[src/rtl/avalonmm_master.sv]
// Avalon-MM burst master: one command at a time, single-word
// reads or writes at incrementing word addresses.
module avalonmm_master #(
  parameter int ADDR_W       = 4,
  parameter int DATA_W       = 32,
  parameter int LEN_W        = 5,
  parameter int READ_LATENCY = 1
) (
  input  logic              clk,
  input  logic              reset,
  input  logic              cmd_valid,
  output logic              cmd_ready,
  input  logic              cmd_write,
  input  logic [ADDR_W-1:0] cmd_address,
  input  logic [LEN_W-1:0]  cmd_length,
  input  logic              wr_valid,
  output logic              wr_ready,
  input  logic [DATA_W-1:0] wr_data,
  output logic              rd_valid,
  output logic [DATA_W-1:0] rd_data,
  output logic              busy,
  output logic              done,
  output logic [ADDR_W-1:0] avm_address,
  output logic              avm_read,
  output logic              avm_write,
  output logic [DATA_W-1:0] avm_writedata,
  input  logic [DATA_W-1:0] avm_readdata,
  input  logic              avm_waitrequest
);

  localparam int LAT_W = (READ_LATENCY < 1) ? 1
                       : $clog2(READ_LATENCY + 1);
  localparam logic [LAT_W-1:0] LAT_SMP = LAT_W'(READ_LATENCY - 1);
  localparam logic [LAT_W-1:0] LAT_END = LAT_W'(READ_LATENCY);

  typedef enum logic [2:0] {
    S_IDLE,
    S_WR_DATA,
    S_WR_BUS,
    S_RD_BUS,
    S_RD_WAIT,
    S_DONE
  } state_t;

  state_t            r_state;
  state_t            w_next;
  logic [ADDR_W-1:0] r_addr;
  logic [LEN_W-1:0]  r_count;
  logic [LAT_W-1:0]  r_lat;
  logic [DATA_W-1:0] r_wdata;
  logic [DATA_W-1:0] r_rd_data;
  logic              r_rd_valid;
  logic              r_busy;
  logic              r_done;
  logic              r_avm_read;
  logic              r_avm_write;
  logic              w_last;
  logic              w_lat_end;
  logic              w_step;

  assign w_last    = (r_count == LEN_W'(1));
  assign w_lat_end = (r_lat == LAT_END);
  assign w_step    = ((r_state == S_WR_BUS) && !avm_waitrequest)
                  || ((r_state == S_RD_WAIT) && w_lat_end);

  always_comb begin
    w_next = r_state;
    unique case (r_state)
      S_IDLE: begin
        if (cmd_valid) begin
          if (cmd_length == '0)
            w_next = S_DONE;
          else if (cmd_write)
            w_next = S_WR_DATA;
          else
            w_next = S_RD_BUS;
        end
      end
      S_WR_DATA: begin
        if (wr_valid)
          w_next = S_WR_BUS;
      end
      S_WR_BUS: begin
        if (!avm_waitrequest)
          w_next = w_last ? S_DONE : S_WR_DATA;
      end
      S_RD_BUS: begin
        if (!avm_waitrequest)
          w_next = S_RD_WAIT;
      end
      S_RD_WAIT: begin
        if (w_lat_end)
          w_next = w_last ? S_DONE : S_RD_BUS;
      end
      S_DONE: w_next = S_IDLE;
      default: w_next = S_IDLE;
    endcase
  end

  // Bus strobes and status are registered from the next state
  always_ff @(posedge clk) begin
    if (reset) begin
      r_state     <= S_IDLE;
      r_addr      <= '0;
      r_count     <= '0;
      r_lat       <= '0;
      r_wdata     <= '0;
      r_rd_data   <= '0;
      r_rd_valid  <= 1'b0;
      r_busy      <= 1'b0;
      r_done      <= 1'b0;
      r_avm_read  <= 1'b0;
      r_avm_write <= 1'b0;
    end else begin
      r_state     <= w_next;
      r_busy      <= (w_next != S_IDLE);
      r_done      <= (w_next == S_DONE);
      r_avm_read  <= (w_next == S_RD_BUS);
      r_avm_write <= (w_next == S_WR_BUS);
      r_rd_valid  <= 1'b0;
      if ((r_state == S_IDLE) && cmd_valid) begin
        r_addr  <= cmd_address;
        r_count <= cmd_length;
      end
      if ((r_state == S_WR_DATA) && wr_valid)
        r_wdata <= wr_data;
      if (w_step) begin
        r_addr  <= r_addr + ADDR_W'(1);
        r_count <= r_count - LEN_W'(1);
      end
      // Extra RD_WAIT cycle after sampling carries the rd_valid pulse
      if (r_state == S_RD_WAIT) begin
        if (!w_lat_end)
          r_lat <= r_lat + LAT_W'(1);
        if (r_lat == LAT_SMP) begin
          r_rd_data  <= avm_readdata;
          r_rd_valid <= 1'b1;
        end
      end else begin
        r_lat <= '0;
      end
    end
  end

  assign cmd_ready     = (r_state == S_IDLE);
  assign wr_ready      = (r_state == S_WR_DATA);
  assign rd_valid      = r_rd_valid;
  assign rd_data       = r_rd_data;
  assign busy          = r_busy;
  assign done          = r_done;
  assign avm_address   = r_addr;
  assign avm_read      = r_avm_read;
  assign avm_write     = r_avm_write;
  assign avm_writedata = r_wdata;

endmodule

[config.mk]
export PLATFORM = ihp-sg13g2
export DESIGN_NAME = avalonmm_master
export DESIGN_NICKNAME = d
export VERILOG_FILES = /design/src/rtl/avalonmm_master.sv
export SDC_FILE = /design/constraint.sdc
export NUM_CORES = 1
export LEC_CHECK = 0
export ABC_AREA = 1
export ABC_CLOCK_PERIOD_IN_PS = 1400
export BUFFER_PORTS_ARGS = -buffer_cell sg13g2_buf_2
export CAP_MARGIN = 20
export CORE_UTILIZATION = 54
export CTS_CLUSTER_DIAMETER = 150
export DETAILED_ROUTE_END_ITERATION = 6
export PLACE_DENSITY = 0.87
export SLEW_MARGIN = 20
export SYNTH_ARGS = -nofsm -noshare
export SYNTH_HDL_FRONTEND = slang
export SYNTH_SLANG_ARGS = --single-unit
[constraint.sdc]
create_clock -name clk -period 1.4 [get_ports clk]
set_input_delay 0.21 -clock clk [delete_from_list [all_inputs] [get_ports clk]]
set_output_delay 0.21 -clock clk [all_outputs]
set_load 0.05 [all_outputs]
[ihp-sg13g2_excerpts/config.mk]
# From ihp-sg13g2/config.mk (excerpt)
# The design's config.mk overrides what is set with ?=.
export DONT_USE_CELLS += \
sg13g2_lgcp_1 \
sg13g2_sighold \
sg13g2_slgcp_1 \
sg13g2_dfrbp_2
export IO_PLACER_V ?= Metal2
export IO_PLACER_H ?= Metal3
export CORE_MARGIN ?= 17.5
export PLACE_DENSITY ?= 0.65
export MIN_ROUTING_LAYER    ?= Metal2
export MAX_ROUTING_LAYER    ?= Metal5
[ihp-sg13g2_excerpts/tech.lef]
# From ihp-sg13g2/lef/sg13g2_tech.lef (excerpt)
LAYER Metal2
  TYPE ROUTING ;
  DIRECTION VERTICAL ;
  PITCH 0.48 ;
  WIDTH 0.20 ;
END Metal2
LAYER Metal3
  TYPE ROUTING ;
  DIRECTION HORIZONTAL ;
  PITCH 0.42 ;
  WIDTH 0.20 ;
END Metal3
LAYER Metal4
  TYPE ROUTING ;
  DIRECTION VERTICAL ;
  PITCH 0.48 ;
  WIDTH 0.20 ;
END Metal4
LAYER Metal5
  TYPE ROUTING ;
  DIRECTION HORIZONTAL ;
  PITCH 0.42 ;
  WIDTH 0.20 ;
END Metal5
# From ihp-sg13g2/lef/sg13g2_stdcell.lef (excerpt)
SITE CoreSite
  CLASS CORE ;
  SIZE 0.48 BY 3.78 ;
END CoreSite
[ihp-sg13g2_excerpts/setRC.tcl]
# From ihp-sg13g2/setRC.tcl (excerpt)
# Resistance in kohm and capacitance in pF, per um of wire. Final timing uses extracted values instead.
set_layer_rc -layer Metal2 -resistance 2.53519E-03 -capacitance 1.69121E-04
set_layer_rc -layer Metal3 -resistance 1.54329E-03 -capacitance 1.82832E-04
set_layer_rc -layer Metal4 -resistance 6.31424E-04 -capacitance 1.66454E-04
set_layer_rc -layer Metal5 -resistance 6.84051E-04 -capacitance 8.57431E-05
set_wire_rc -signal -resistance 2.07259E-03 -capacitance 1.73072E-04
set_wire_rc -clock -resistance 2.48603E-03 -capacitance 1.44812E-04
[ihp-sg13g2_excerpts/cells.lib]
/* Excerpt of the cell library that the flow read, with its values unchanged. It holds, for a
   selection of cell families, the type with the most instances after synthesis of run 1. It also
   covers part of the worst setup path after synthesis of run 1. Some of that path's arcs have their
   delay table, in full. Where several tables fit an arc's edges, the slowest sets its delay; tables
   that set no delay on this path are left out. Everything else is left out. */
/* ihp-sg13g2/lib/sg13g2_stdcell_typ_1p20V_25C.lib */
library (sg13g2_stdcell_typ_1p20V_25C) {
  delay_model : table_lookup;
  capacitive_load_unit (1,pf);
  leakage_power_unit : "1pW";
  time_unit : "1ns";
  voltage_unit : "1V";
  nom_temperature : 25;
  nom_voltage : 1.2;
  operating_conditions (sg13g2_stdcell_typ_1p20V_25C) {
    process : 1;
    temperature : 25;
    voltage : 1.2;
  }
  lu_table_template (TIMING_DELAY_7x7ds1) {
    variable_1 : input_net_transition;
    variable_2 : total_output_net_capacitance;
  }
  cell (sg13g2_a21oi_1) {
    area : 9.072;
    cell_leakage_power : 114.477;
    pin (Y) {
      direction : "output";
      function : "!((A1*A2)+B1)";
      max_capacitance : 0.3;
      timing () {
        related_pin : "A1";
        timing_sense : negative_unate;
        timing_type : combinational;
        cell_rise (TIMING_DELAY_7x7ds1) {
          index_1 ("0.0186, 0.0966, 0.174, 0.3294, 0.6408, 1.263, 2.5074");
          index_2 ("0.001, 0.0234, 0.039, 0.0648, 0.108, 0.18, 0.3");
          values ( \
            "0.0469102, 0.178703, 0.268736, 0.417645, 0.666346, 1.08112, 1.77306", \
            "0.0726478, 0.211162, 0.301619, 0.450773, 0.700058, 1.11469, 1.80719", \
            "0.0867366, 0.238452, 0.33006, 0.479457, 0.728737, 1.14493, 1.8359", \
            "0.104241, 0.286579, 0.384197, 0.536899, 0.787412, 1.20277, 1.8944", \
            "0.123357, 0.362764, 0.476565, 0.644055, 0.90416, 1.32262, 2.015", \
            "0.142695, 0.469674, 0.613915, 0.814119, 1.10644, 1.5496, 2.25152", \
            "0.167298, 0.610371, 0.806202, 1.06678, 1.42268, 1.93598, 2.69387" \
          );
        }
      }
    }
    pin (A1) {
      direction : "input";
      capacitance : 0.00301392;
    }
    pin (A2) {
      direction : "input";
      capacitance : 0.00304949;
    }
    pin (B1) {
      direction : "input";
      capacitance : 0.00287829;
    }
  }
  cell (sg13g2_dfrbpq_1) {
    area : 48.9888;
    cell_leakage_power : 510.516;
    pin (Q) {
      direction : "output";
      function : "IQ";
      max_capacitance : 0.3;
    }
    pin (CLK) {
      direction : "input";
      capacitance : 0.00276968;
    }
    pin (D) {
      direction : "input";
      capacitance : 0.00141962;
    }
    pin (RESET_B) {
      direction : "input";
      capacitance : 0.00508666;
    }
    ff (IQ,IQN) {
      clear : "RESET_B'";
      clocked_on : "CLK";
      next_state : "D";
    }
  }
  cell (sg13g2_inv_1) {
    area : 5.4432;
    cell_leakage_power : 63.0032;
    pin (Y) {
      direction : "output";
      function : "!(A)";
      max_capacitance : 0.3;
    }
    pin (A) {
      direction : "input";
      capacitance : 0.00286745;
    }
  }
  cell (sg13g2_nand2_1) {
    area : 7.2576;
    cell_leakage_power : 81.2456;
    pin (Y) {
      direction : "output";
      function : "!(A*B)";
      max_capacitance : 0.3;
    }
    pin (A) {
      direction : "input";
      capacitance : 0.00288593;
    }
    pin (B) {
      direction : "input";
      capacitance : 0.00297812;
    }
  }
  cell (sg13g2_o21ai_1) {
    area : 9.072;
    cell_leakage_power : 126.64;
    pin (Y) {
      direction : "output";
      function : "!((A1+A2)*B1)";
      max_capacitance : 0.3;
      timing () {
        related_pin : "B1";
        timing_sense : negative_unate;
        timing_type : combinational;
        when : "(!A1 * A2)";
        cell_fall (TIMING_DELAY_7x7ds1) {
          index_1 ("0.0186, 0.0966, 0.174, 0.3294, 0.6408, 1.263, 2.5074");
          index_2 ("0.001, 0.0234, 0.039, 0.0648, 0.108, 0.18, 0.3");
          values ( \
            "0.0305325, 0.125421, 0.189685, 0.295857, 0.473533, 0.769475, 1.2627", \
            "0.0513187, 0.164905, 0.230136, 0.336448, 0.514298, 0.81075, 1.30396", \
            "0.0623565, 0.198658, 0.268314, 0.376429, 0.554242, 0.850408, 1.34397", \
            "0.0764785, 0.250706, 0.332275, 0.450627, 0.633447, 0.929889, 1.42266", \
            "0.0946925, 0.325776, 0.429484, 0.57201, 0.778373, 1.08925, 1.58432", \
            "0.116567, 0.429012, 0.565673, 0.750947, 1.00547, 1.36629, 1.89842", \
            "0.139551, 0.558188, 0.747135, 0.995308, 1.33004, 1.78661, 2.42144" \
          );
        }
      }
    }
    pin (A1) {
      direction : "input";
      capacitance : 0.00337155;
    }
    pin (A2) {
      direction : "input";
      capacitance : 0.0033406;
    }
    pin (B1) {
      direction : "input";
      capacitance : 0.00320963;
    }
  }
}
# Word-level counts from Yosys, hierarchy flattened
# Index checks and enable logic that the tools add are counted.
dict set report classes {
  n_addsub 3
  eq_ne 8
  mux 16
  bitwise_logic 2
  reduce_logical 12
}
# op count
set op_table {}
lappend op_table {{$mux 3} 8}
lappend op_table {{$pmux 3 s5} 1}
lappend op_table {{$eq 3x2->1 const B} 4}
lappend op_table {{$mux 5} 2}
lappend op_table {{$mux 4} 2}
lappend op_table {{$eq 3x3->1 const B} 2}
lappend op_table {{$eq 5x1->1 const B} 1}
lappend op_table {{$logic_not 5->1} 1}
lappend op_table {{$sub 5x1->5 const B} 1}
lappend op_table {{$add 4x1->4 const B} 1}
lappend op_table {{$logic_and 1x1->1} 4}
lappend op_table {{$eq 3x1->1 const B} 1}
lappend op_table {{$logic_not 3->1} 1}
lappend op_table {{$reduce_bool 3->1} 1}
lappend op_table {{$mux 1} 2}
lappend op_table {{$mux 2} 1}
lappend op_table {{$not 1->1} 2}
lappend op_table {{$reduce_and 2->1} 1}
lappend op_table {{$reduce_bool 2->1} 1}
lappend op_table {{$reduce_or 2->1} 1}
lappend op_table {{$add 1x1->1 const B} 1}
lappend op_table {{$logic_not 1->1} 1}
lappend op_table {{$logic_or 1x1->1} 1}
dict set report word_totals {
  ff_bits 82
  inputBits 79
  output_inout_bits 75
  elab_cells 52
}

# Logic depth before layout (Yosys ltp)
# Gate-level depths: netlist of run 1.
dict set report depth {
  word_depth 5
  ltp_mapped 8
  ltp_nobuf 8
}

# Least setup slack after synthesis of run 1
# OpenSTA, ideal clock, no wires.
dict set report synth_path {
  path_type {flip-flop to flip-flop}
  start {register r_addr[0] (netlist: avm_address[0])}
  end {register r_addr[3] (netlist: avm_address[3])}
  setup_time_ns 0.126
  arrival_ns 0.799
  t_required_ns 1.274
  slack_ns 0.475
  path_stages_with_launch 8
  n_path_buf 0
  period_less_slack_ns 0.925
  path_cell_list {dfrbpq_1 > nand2_1 > inv_1 > nand2_1 > xor2_1 > nand2_1 > o21ai_1 > a21oi_1}
}
dict set report synth_between {
  elab_chain_len 2
}
# element line_no
set synth_lines {}
lappend synth_lines {{start, declared} 47} ;# logic [ADDR_W-1:0] r_addr;
lappend synth_lines {{start signal, assigned} 122} ;# r_addr <= cmd_address;
lappend synth_lines {{start signal, assigned} 128} ;# r_addr <= r_addr + ADDR_W'(1);
lappend synth_lines {{$add 4x1->4} 128}
lappend synth_lines {{$mux 4} 127} ;# if (w_step) begin
# No other way between the ends.
# A chain may end at the register's enable or synchronous reset.

# Worst setup path in the final report of run 1
dict set report layout_path {
  start {register r_state[2]}
  end {register r_wdata[5] (netlist: avm_writedata[5])}
}
dict set report layout_between {
  elab_chain_len 2
}
# element line_no
set layout_lines {}
lappend layout_lines {{start, declared} 45} ;# state_t r_state;
lappend layout_lines {{start signal, assigned} 115} ;# r_state <= w_next;
lappend layout_lines {{$eq 3x1->1} 125} ;# if ((r_state == S_WR_DATA) && wr_valid)
lappend layout_lines {{$logic_and 1x1->1} 125}
lappend layout_lines {{end signal, assigned} 126} ;# r_wdata <= wr_data;
lappend layout_lines {{end, declared} 50} ;# logic [DATA_W-1:0] r_wdata;
# No other way between the ends.

# Use of the excerpt's cells after synthesis of run 1
# lib_cell count area_um2
set synth_cell_usage {}
lappend synth_cell_usage {dfrbpq_1 82 4017.1}
lappend synth_cell_usage {inv_1 80 435.5}
lappend synth_cell_usage {o21ai_1 75 680.4}
lappend synth_cell_usage {a21oi_1 73 662.3}
lappend synth_cell_usage {nand2_1 22 159.7}
lappend synth_cell_usage {{types not in the excerpt (19)} 84 814.7}
lappend synth_cell_usage {total 416 6769.5}

# Slew, load and delay along the worst setup path after synthesis of run 1
# OpenSTA, ideal clock, no wires.
dict set report synth_path_start {
  path_type {flip-flop to flip-flop}
  launch_clock_arrival_ns 0.0000
}
# lib_cell pins edges input_transition_ns load_pF cell_delay_ns
set synth_path_arcs {}
lappend synth_path_arcs {dfrbpq_1 CLK->Q rise->rise 0.0000 0.0593 0.3124}
lappend synth_path_arcs {nand2_1 A->Y rise->fall 0.2470 0.0079 0.1211}
lappend synth_path_arcs {inv_1 A->Y fall->rise 0.0940 0.0060 0.0586}
lappend synth_path_arcs {nand2_1 A->Y rise->fall 0.0470 0.0050 0.0567}
lappend synth_path_arcs {xor2_1 B->X fall->fall 0.0699 0.0028 0.1066}
lappend synth_path_arcs {nand2_1 A->Y fall->rise 0.0651 0.0033 0.0432}
lappend synth_path_arcs {o21ai_1 B1->Y rise->fall 0.0333 0.0030 0.0434}
lappend synth_path_arcs {a21oi_1 A1->Y fall->rise 0.0414 0.0014 0.0569}
dict set report synth_capture {
  arrival_ns 0.7988
  t_required_ns 1.2737
  slack_ns 0.4748
}

==> flow_metrics.py, run 1 <==
metrics = {
    "outcome": {
        "status": "finished, violations left",
        "failed_checks": "fanout limit",
    },
    "synthesis": {
        "synthSimpleGateAreaFrac_pct": 9.193,
        "synth_ff_type": "dfrbpq_1",
        "muxShareOfSynthArea_pct": 0,
        "yosys_warnings": 1,
        "synth_compound_area_share_pct": 20.05,
        "yosysMostFrequentCell": "dfrbpq_1",
        "ys_ff_latch": 82,
        "synth_area_leaders": "dfrbpq_1 59%, o21ai_1 10%, a21oi_1 9.8%",
        "syn-instance-count": 416,
        "ys_seq_area_share_pct": 59.34,
        "synth_cell_type_count": 24,
        "synthXorXnorAreaFrac_pct": 0.6433,
        "synth_top_area_cell": "dfrbpq_1",
        "mappedNetlistArea_um2": 6770,
        "synthTopCellsByCount": "82 x dfrbpq_1, 80 x inv_1, 75 x o21ai_1",
        "synth_top_area_share_pct": 59.34,
        "synth.avg_cell_area_um2": 16.27,
        "synth_comb_area_leader": "compound AO/OA/AOI/OAI gates",
    },
    "pwr": {
        "leakagePower_nw": 244.9,
        "power_density_nw_per_um2": 612.0,
        "power_mw": 5.656,
        "vdd_ir_drop_max_mv": 15.78,
    },
    "detailed_routing": {
        "wl_metal4_um": 256,
        "firstDrtPassIters": 4,
        "drt-metal2-wl_um": 8436,
        "initialDrtViolationCount": 243,
        "final_antenna_net_count": 0,
        "dr.max_layer_used": "Metal4",
        "avgRoutedWirePerCell_um": 21.60,
        "vias_per_cell": 4.954,
        "drc_errors": 0,
        "drt-total-wl_um": 15030,
        "via_count": 3448,
        "wl_metal3_um": 6337,
    },
    "cts": {
        "numCtsBuffers": 17,
        "hold_buffers": 0,
        "clock_latency_ps": 330,
        "clk_pin_slew_ps": 30,
        "root_buffer": "buf_4",
        "cts_setup_buffers": 0,
        "post_cts_resized": 0,
        "cts_num_sinks": 82,
        "cts_tree": "done",
        "htree_levels": 4,
        "clock_path_buffers": 2,
    },
    "floorplanning": {
        "ioPinCount": 154,
        "core_um2": 12210,
        "tap_cells": 0,
        "start_util_pct": 55.45,
        "row_count": 29,
        "fp.dieW_um": 147.0,
        "die_h_um": 147.0,
        "die_area_um2": 21600,
    },
    "worst_setup_path": {
        "required_ps": 1590,
        "cp_data_arrival_time_ps": 1440,
        "crit_path_end_kind": "flop",
        "critPathKind": "flop to flop",
        "cp-start-kind": "flop",
        "crit_path_max_fanout": 8,
    },
    "sta": {
        "period_share_pct": 89.40,
        "slew_headroom_pct": 89.49,
        "whs_ps": 44.25,
        "finalHoldViolCount": 0,
        "drv_fanout": 1,
        "setup_tns_ps": 0,
        "finClkSkew_ps": 4.114,
        "finalMaxSlewViolations": 0,
        "rsz0062_at_grt": "false",
        "fin_crit_ps": 1252,
        "setup-violations-final": 0,
        "timing.fmax_ghz": 0.7990,
        "worst_pin_slew_ps": 263.5,
    },
    "hold_path": {
        "hold_path.class": "primary input to flop",
    },
    "cells_and_area": {
        "synthToLayoutAreaGrowth_pct": 36.50,
        "diodes": 0,
        "post-route-util_pct": 75.70,
        "nNetsFinal": 763,
        "fill_cells": 537,
        "drive_gt1_share_pct": 26.58,
    },
    "place": {
        "dp_hpwl_um": 12490,
        "gp_congestion": 0.5799,
        "portBuffers": 153,
    },
    "grt": {
        "globalRouteOverflowTotal": 0,
        "grt_pass1_wl_um": 22960,
        "track_usage_pct": 9.473,
        "grt_pass1_vias": 3498,
        "antenna_found_initial": 0,
        "grt_max_degree": 17,
    },
    "run": {
        "maxCapViolations": 0,
    },
}
-- placed cells by master, fill, tap and decap left out --
cell type,instances
nor2_1,19
inv_1,94
tiehi,82
buf_1,33
buf_8,16
nor2_2,4
nor2b_1,10
a21oi_1,73
inv_2,2
nand2_1,22
nand2b_1,1
nand3_1,12
nor2b_2,1
buf_2,158
buf_4,2
dfrbpq_1,82
nand2_2,1
xor2_1,2
o21ai_1,75
and2_1,1
nand4_1,2
xnor2_1,1
nor3_1,2
a21oi_2,1
-- path summary, 6_finish.rpt --
kind	start	depth (start not counted)	slack [ps]	endpoint
worst max-delay path	r_state[2]$_SDFF_PP0_	7	150	avm_writedata[5]$_SDFFE_PP0P_
worst min-delay path	wr_data[6]	3	40	avm_writedata[6]$_SDFFE_PP0P_
worst max register to register	r_state[2]$_SDFF_PP0_	7	150	avm_writedata[5]$_SDFFE_PP0P_
worst min register to register	rd_data[4]$_SDFFE_PP0P_	2	290	rd_data[4]$_SDFFE_PP0P_
-- area by class of cell --
type                       count  area, um^2  area share (%)
clock buffer                  17       391.9           4.241
inverter                      82       450.0           4.869
timing repair buffer         192        1687           18.26
sequential                    82        4017           43.47
clock inverter                14       76.20          0.8247
tie                           82       595.1           6.440
multi-input combinational    227        2023           21.89
-- critical path, stage by stage (launching register included) --
cell,delay [ps]
dfrbpq_1,230
inv_2,60
nand3_1,140
nor2b_2,110
buf_1,190
buf_1,200
o21ai_1,90
a21oi_1,100
-- kinds of logic (layout without fill, tap and decap cells) --
group | Yosys count | in the layout
AO/OA/AOI/OAI | 149 | 149
other | 1 | 82
flip-flops | 82 | 82
buffers and inverters | 106 | 305
XOR/XNOR | 3 | 3
AND/OR/NAND/NOR | 75 | 75
-- power by group --
part	switching (mW)	internal, mW
Combinational	0.490	0.233
Sequential	0.0632	3.36
Clock	0.620	0.890
-- registers in the layout, summed over array words and instances, names as in the netlist --
name           flops
avm_address        4
rd_data           32
rd_valid           1
avm_writedata     32
r_lat              1
done               1
avm_write          1
avm_read           1
busy               1
r_count            5
r_state            3
-- metal layers --
metal | GRT usage, % | vias to the layer above
Metal1 | - | 1872
Metal2 | 25.35 | 1520
Metal3 | 13.94 | 56
Metal4 | 0 | 0
Metal5 | 0 | -
-- through the flow --
stage                     instance area [um^2]  cells  setup slack, ps
final                                     9241    696            148.4
after global routing                      9241    696            47.40
after CTS                                 9241    696            155.8
after detailed placement                  8773    665            178.4
after global placement                    8773    665            274.3
after floorplan                           7357    497            474.9
No activity file was read; power rests on OpenSTA's default activity.
==> inputs of run 2 (changes only) <==
--- a/config.mk
+++ b/config.mk
@@ -13,6 +13,7 @@
 export CTS_CLUSTER_DIAMETER = 150
 export DETAILED_ROUTE_END_ITERATION = 6
 export PLACE_DENSITY = 0.87
+export SETUP_SLACK_MARGIN = 0.4
 export SLEW_MARGIN = 20
 export SYNTH_ARGS = -nofsm -noshare
 export SYNTH_HDL_FRONTEND = slang
==> run 2 against run 1 <==
Compared with the run above:
- register-to-register slack better by 90 ps
- clock-buffer cell count did not move
- non-clock buffer count is 42 higher
- hold slack better by 4.5 ps
- sequential share of layout area fell by 5.3 points
- core utilization increased by 11 points
- setup slack improved by 86 ps
- combinational power increased by 42%
- the run still ends with fanout limit unresolved
- critical path depth increased by 1
- sequential power hardly changed
- critical endpoint is now r_count[2]$_SDFFE_PP0P_
==> flow_metrics.py, run 2 (synthesis gave the netlist of run 1 again) <==
metrics = {
    "place": {
        "portBuffers": 153,
        "dp_hpwl_um": 12490,
        "pre_cts_slack_ps": 178.4,
        "gp_congestion": 0.5799,
        "placedInstanceArea_um2": 8773,
    },
    "pwr": {
        "power_mw": 6.002,
        "leakagePower_nw": 209.5,
        "vdd_ir_drop_max_mv": 9.422,
        "power_density_nw_per_um2": 569.4,
    },
    "grt": {
        "grt_pass1_vias": 3640,
        "antenna_found_initial": 0,
        "globalRouteOverflowTotal": 0,
        "grt_pass1_wl_um": 24800,
        "grt_max_degree": 17,
        "track_usage_pct": 10.29,
    },
    "cells_and_area": {
        "layout_common_cells": "164 x buf_2, 92 x inv_1, 82 x tiehi, 79 x dfrbpq_1, 75 x o21ai_1",
        "nNetsFinal": 805,
        "drive_gt1_share_pct": 35.64,
        "layout_commonest_cell": "buf_2",
        "synthToLayoutAreaGrowth_pct": 55.72,
        "diodes": 0,
        "finish.instance_area_um2": 10540,
    },
    "worst_setup_path": {
        "required_ps": 1590,
        "slowest_stage": "dfrbpq_2",
        "cp-start-kind": "flop",
        "cp_data_arrival_time_ps": 1360,
        "crit_path_max_fanout": 5,
        "crit_path_max_incr_delay_ps": 200,
        "crit_path_end_kind": "flop",
        "cp_cell_sequence": "nor2_2 -> nand3_1 -> buf_2 -> buf_2 -> buf_8 -> o21ai_1 -> nand2_1 -> a21oi_1",
        "cpMostUsedCell": "buf_2",
        "rrSetupSlack_ps": 230,
        "critPathKind": "flop to flop",
    },
    "sta": {
        "setup_ws_ps": 234.8,
        "fin_crit_ps": 1165,
        "drv_fanout": 1,
        "setup-violations-final": 0,
        "finClkSkew_ps": 4.990,
        "whs_ps": 48.80,
        "finalHoldViolCount": 0,
        "finalMaxSlewViolations": 0,
        "setup_tns_ps": 0,
        "slew_headroom_pct": 91.18,
        "timing.fmax_ghz": 0.8582,
        "worst_pin_slew_ps": 221.2,
        "rsz0062_at_grt": "true",
        "period_share_pct": 83.23,
    },
    "cts": {
        "clock_path_buffers": 2,
        "clk_pin_slew_ps": 30,
        "cts_tree": "done",
        "root_buffer": "buf_4",
        "cts_num_sinks": 82,
        "hold_buffers": 0,
        "clock_latency_ps": 330,
        "numCtsBuffers": 17,
        "htree_levels": 4,
    },
    "run": {
        "maxCapViolations": 0,
    },
    "floorplanning": {
        "fp.dieW_um": 147.0,
        "tap_cells": 0,
        "die_h_um": 147.0,
        "core_um2": 12210,
        "row_count": 29,
        "die_area_um2": 21600,
        "ioPinCount": 154,
        "start_util_pct": 55.45,
    },
    "hold_path": {
        "hold_path.class": "primary input to flop",
    },
    "detailed_routing": {
        "vias_per_cell": 5.485,
        "drt-metal2-wl_um": 10670,
        "via_count": 4048,
        "drt-total-wl_um": 19450,
        "initialDrtViolationCount": 365,
        "wl_metal4_um": 1551,
        "final_antenna_net_count": 0,
        "avgRoutedWirePerCell_um": 26.35,
        "drc_errors": 0,
        "wl_metal3_um": 7220,
        "firstDrtPassIters": 4,
    },
    "outcome": {
        "status": "finished, violations left",
        "failed_checks": "fanout limit",
    },
}
## run 2: cell types whose count changed in the layout (fill, tap and decap cells not counted), moves of 6 or more
| cell | change |
|---|---|
| a21oi_1 | -8 |
| nand2_1 | -7 |
| buf_8 | +25 |
| nand2_2 | +7 |
| buf_16 | +11 |
| nor2_2 | +9 |
| a21oi_2 | +8 |
| nor2_1 | -9 |
| buf_2 | +6 |
## run 2: worst paths after layout
kind,startpoint,to,cells after the start
max,r_state[0]$_SDFF_PP0_,r_count[2]$_SDFFE_PP0P_,8
min,wr_data[8],avm_writedata[8]$_SDFFE_PP0P_,3
max reg2reg,r_state[0]$_SDFF_PP0_,r_count[2]$_SDFFE_PP0P_,8
min reg2reg,rd_data[4]$_SDFFE_PP0P_,rd_data[4]$_SDFFE_PP0P_,2
## run 2: power by group
| part | switching (mW) | total [mW] | internal (mW) |
|---|---|---|---|
| registers | 0.0682 | 3.43 | 3.36 |
| clock network | 0.655 | 1.55 | 0.891 |
| logic | 0.597 | 1.03 | 0.431 |
| total | 1.32 | 6.00 | 4.68 |
## run 2: per-layer routing
metal	vias up	share of wire, %	track usage [%]
Metal5	-	0	0
Metal4	0	8.0	0.1716
Metal3	221	37	14.59
Metal2	1862	55	28.10
Metal1	1965	-	-
## run 2: layout make-up
type | count | area (um^2)
Fill cell | 392 | 1666
Timing Repair Buffer | 234 | 2845
Multi-Input combinational cell | 227 | 2150
Clock buffer | 17 | 391.9
Clock inverter | 14 | 76.20
Inverter | 82 | 460.9
Tie cell | 82 | 595.1
Sequential cell | 82 | 4023
## run 2: what timing repair did
action                     in CTS  in global routing
resized for setup              56                 78
gates cloned                    0                  0
pin swaps                       9                 25
setup endpoints to repair      67                 78
setup buffers                  27                 15
## run 2: per-stage QoR
stage	utilization, %	instances
2_1_floorplan	-	497
3_3_place_gp	71.86	665
3_5_place_dp	71.86	665
4_1_cts	79.86	723
5_1_grt	86.36	738
6_report	86.36	738
## run 2: worst max-delay path: cells and delay by family, from the launching register on
kind	cells	cell delay, ps
AO/OA/AOI/OAI	2	220
buffers and inverters	3	290
flip-flops	1	200
AND/OR/NAND/NOR	3	320
==> inputs of run 3 (changes only) <==
--- a/config.mk
+++ b/config.mk
@@ -5,14 +5,14 @@
 export SDC_FILE = /design/constraint.sdc
 export NUM_CORES = 1
 export LEC_CHECK = 0
-export ABC_AREA = 1
-export ABC_CLOCK_PERIOD_IN_PS = 1400
+export ABC_AREA = 0
+export ABC_CLOCK_PERIOD_IN_PS = 1170
 export BUFFER_PORTS_ARGS = -buffer_cell sg13g2_buf_2
 export CAP_MARGIN = 20
-export CORE_UTILIZATION = 54
+export CORE_UTILIZATION = 50
 export CTS_CLUSTER_DIAMETER = 150
 export DETAILED_ROUTE_END_ITERATION = 6
-export PLACE_DENSITY = 0.87
+export PLACE_DENSITY = 0.82
 export SETUP_SLACK_MARGIN = 0.4
 export SLEW_MARGIN = 20
 export SYNTH_ARGS = -nofsm -noshare
==> constraint.sdc (replaced) <==
create_clock -name clk -period 1.17 [get_ports clk]
set_input_delay 0.1755 -clock clk [delete_from_list [all_inputs] [get_ports clk]]
set_output_delay 0.1755 -clock clk [all_outputs]
set_load 0.05 [all_outputs]
==> run 3 against run 2 <==
Compared with the run above:
- the flow finishes with violations (fanout limit, setup timing)
- final area increased by 21%
- sequential share of layout area decreased by 5.6 points
- clock-buffer cell count unchanged
- sequential power increased by 18%
- non-clock buffer count increased by 98
- core utilization increased by 11 points
- die area increased by 4.9%
- first-iteration DRC count increased by 99%
- via count increased by 30%
- power increased by 22%
- routed wire length increased by 51%
- largest cell class is now buffers
==> flow_metrics.py, run 3 <==
metrics = {
    "sta": {
        "setup_tns_ps": -779.4,
        "period_share_pct": 113.3,
        "fin_crit_ps": 1325,
        "setup_ws_ps": -155.1,
        "finalMaxSlewViolations": 0,
        "worst_pin_slew_ps": 297.5,
        "drv_fanout": 1,
        "whs_ps": 8.766,
        "slew_headroom_pct": 88.14,
        "setup-violations-final": 33,
        "timing.fmax_ghz": 0.7546,
        "rsz0062_at_grt": "true",
        "finClkSkew_ps": 6.171,
        "finalHoldViolCount": 0,
    },
    "cts": {
        "cts_num_sinks": 82,
        "clock_path_buffers": 2,
        "clk_pin_slew_ps": 40,
        "numCtsBuffers": 17,
        "root_buffer": "buf_4",
        "cts_tree": "done",
        "htree_levels": 4,
        "clock_latency_ps": 340,
    },
    "place": {
        "gp_congestion": 0.5626,
        "pre_cts_slack_ps": -22.00,
        "dp_hpwl_um": 12870,
        "portBuffers": 153,
    },
    "pwr": {
        "switchingPower_mw": 1.648,
        "swShare_pct": 22.52,
        "intPower_mw": 5.672,
        "power_density_nw_per_um2": 574.8,
        "comb_power_share_pct": 17.8,
        "vdd_ir_drop_max_mv": 9.008,
        "power_mw": 7.321,
        "leakagePower_nw": 218.4,
        "seqPwrFrac_pct": 55.4,
        "p_clk_share_pct": 26.8,
    },
    "floorplanning": {
        "ioPinCount": 154,
        "row_count": 30,
        "die_h_um": 150.5,
        "tap_cells": 0,
        "die_area_um2": 22660,
        "start_util_pct": 51.10,
        "fp.dieW_um": 150.5,
        "core_um2": 13060,
    },
    "synthesis": {
        "synth_ff_type": "dfrbpq_1",
        "ys_ff_latch": 82,
        "synth_top_area_share_pct": 60.18,
        "yosys_warnings": 1,
        "synth_area_leaders": "dfrbpq_1 60%, nand2_1 15%, a21oi_1 9.9%",
        "synth_top_area_cell": "dfrbpq_1",
        "ys_seq_area_share_pct": 60.18,
        "synth.avg_cell_area_um2": 16.73,
        "synth_cell_type_count": 29,
        "syn-instance-count": 399,
        "synthTopCellsByCount": "141 x nand2_1, 82 x dfrbpq_1, 73 x a21oi_1",
        "yosysMostFrequentCell": "nand2_1",
        "mappedNetlistArea_um2": 6675,
    },
    "grt": {
        "globalRouteOverflowTotal": 0,
        "grt_max_degree": 17,
        "grt_pass1_wl_um": 29120,
        "antenna_found_initial": 0,
        "grt_pass1_vias": 4077,
        "track_usage_pct": 11.73,
    },
    "detailed_routing": {
        "final_antenna_net_count": 0,
        "firstDrtPassIters": 5,
        "via_count": 5254,
        "drc_errors": 0,
        "initialDrtViolationCount": 726,
        "drt-total-wl_um": 29270,
        "avgRoutedWirePerCell_um": 35.87,
        "vias_per_cell": 6.439,
    },
    "hold_path": {
        "hold_path.class": "primary input to flop",
    },
    "cells_and_area": {
        "layout_commonest_cell": "buf_8",
        "nNetsFinal": 883,
        "drive_gt1_share_pct": 50.12,
        "layout_common_cells": "112 x buf_8, 99 x buf_2, 97 x buf_1, 83 x nand2_1, 82 x tiehi",
        "post-route-util_pct": 97.50,
        "multiInputGateArea_um2": 2867,
        "fill_cells": 128,
        "ff_latch_area_um2": 4153,
        "diodes": 0,
        "synthToLayoutAreaGrowth_pct": 90.81,
    },
    "worst_setup_path": {
        "crit_path_max_fanout": 7,
        "cp_cell_sequence": "buf_2 -> nand2b_2 -> or3_1 -> a221oi_1 -> o21ai_1 -> nand3_1",
        "required_ps": 1380,
        "cp_data_arrival_time_ps": 1540,
        "slowest_stage": "a221oi_1",
        "crit_buf_inv": 1,
        "critPathKind": "flop to flop",
        "crit_path_end_kind": "flop",
        "cp-start-kind": "flop",
        "critical_path.top_delay_family": "compound AO/OA/AOI/OAI gates",
        "crit_path_max_incr_delay_ps": 260,
    },
    "run": {
        "maxCapViolations": 0,
    },
    "outcome": {
        "failed_checks": "fanout limit, setup timing",
        "status": "finished, violations left",
    },
}
run 3: cell count changes in the layout (fill, tap and decap cells not counted), moves of 66 or more:
cell      before  now
o21ai_1       75    8
nand2_1       15   83
buf_8         41  112
buf_1         31   97
dfrbpq_1      79    7
dfrbpq_2       3   75
inv_1         92   24
run 3: repair_timing:
item,4_1_cts,5_1_grt
gates resized for setup,254,147
endpoints found under the hold margin,9,24
setup buffers,50,47
hold buffers,9,24
endpoints found under the setup margin,156,157
pin swaps,8,50
run 3: through the flow:
stage,instance area [um^2],instances
floorplan,7305,480
global placement,8829,655
CTS,11230,745
global route,12740,816
finish,12740,816
detailed placement,8829,655
run 3: metal layers:
layer,track usage [%],routed length (um),vias up
Metal4,0.7338,4120,10
Metal3,15.78,10270,563
Metal5,0,18,-
Metal1,-,-,2125
Metal2,32.43,14860,2556
run 3: power groups by stage:
stage               registers, mW  logic (mW)  clock network (mW)
floorplan                    4.17       0.315                   0
global placement             4.03       0.689                   0
detailed placement           4.04       0.704                   0
CTS                          4.04       0.937                1.85
global route                 4.06        1.36                2.06
finish                       4.06        1.30                1.96
run 3: area by class of cell:
cell class	count	share of cell area, %
inverter	10	0.4274
sequential	82	32.61
multi-input combinational	279	22.51
tie	82	4.672
timing repair buffer	332	36.11
clock inverter	14	0.5983
clock buffer	17	3.077
run 3: kinds of logic after synthesis:
group           Yosys count  share of synthesized area (%)
xor+xnor                  3                         0.6524
other cells               1                         0.1087
buf+inv                  37                          4.268
simple gates            182                          21.39
compound gates           94                          13.40
flops                    82                          60.18
run 3: worst paths after layout:
check / startpoint / to / slack (ps) / depth (start not counted)
worst min register to register: rd_data[13]$_SDFFE_PP0P_ / rd_data[13]$_SDFFE_PP0P_ / 330 / 2
worst max register to register: r_state[1]$_SDFF_PP0_ / busy$_SDFF_PP0_ / -160 / 6
worst min-delay path: avm_readdata[18] / rd_data[18]$_SDFFE_PP0P_ / 9 / 3
worst max-delay path: r_state[1]$_SDFF_PP0_ / busy$_SDFF_PP0_ / -160 / 6
run 3: worst reg2reg max path, delay by kind of cell, from the launching register on:
kind                   cells  stage delay [ps]
AOI/OAI and AO/OA          2              450
buffers and inverters      1              100
DFF                        1              220
and+or+nand+nor            3              420
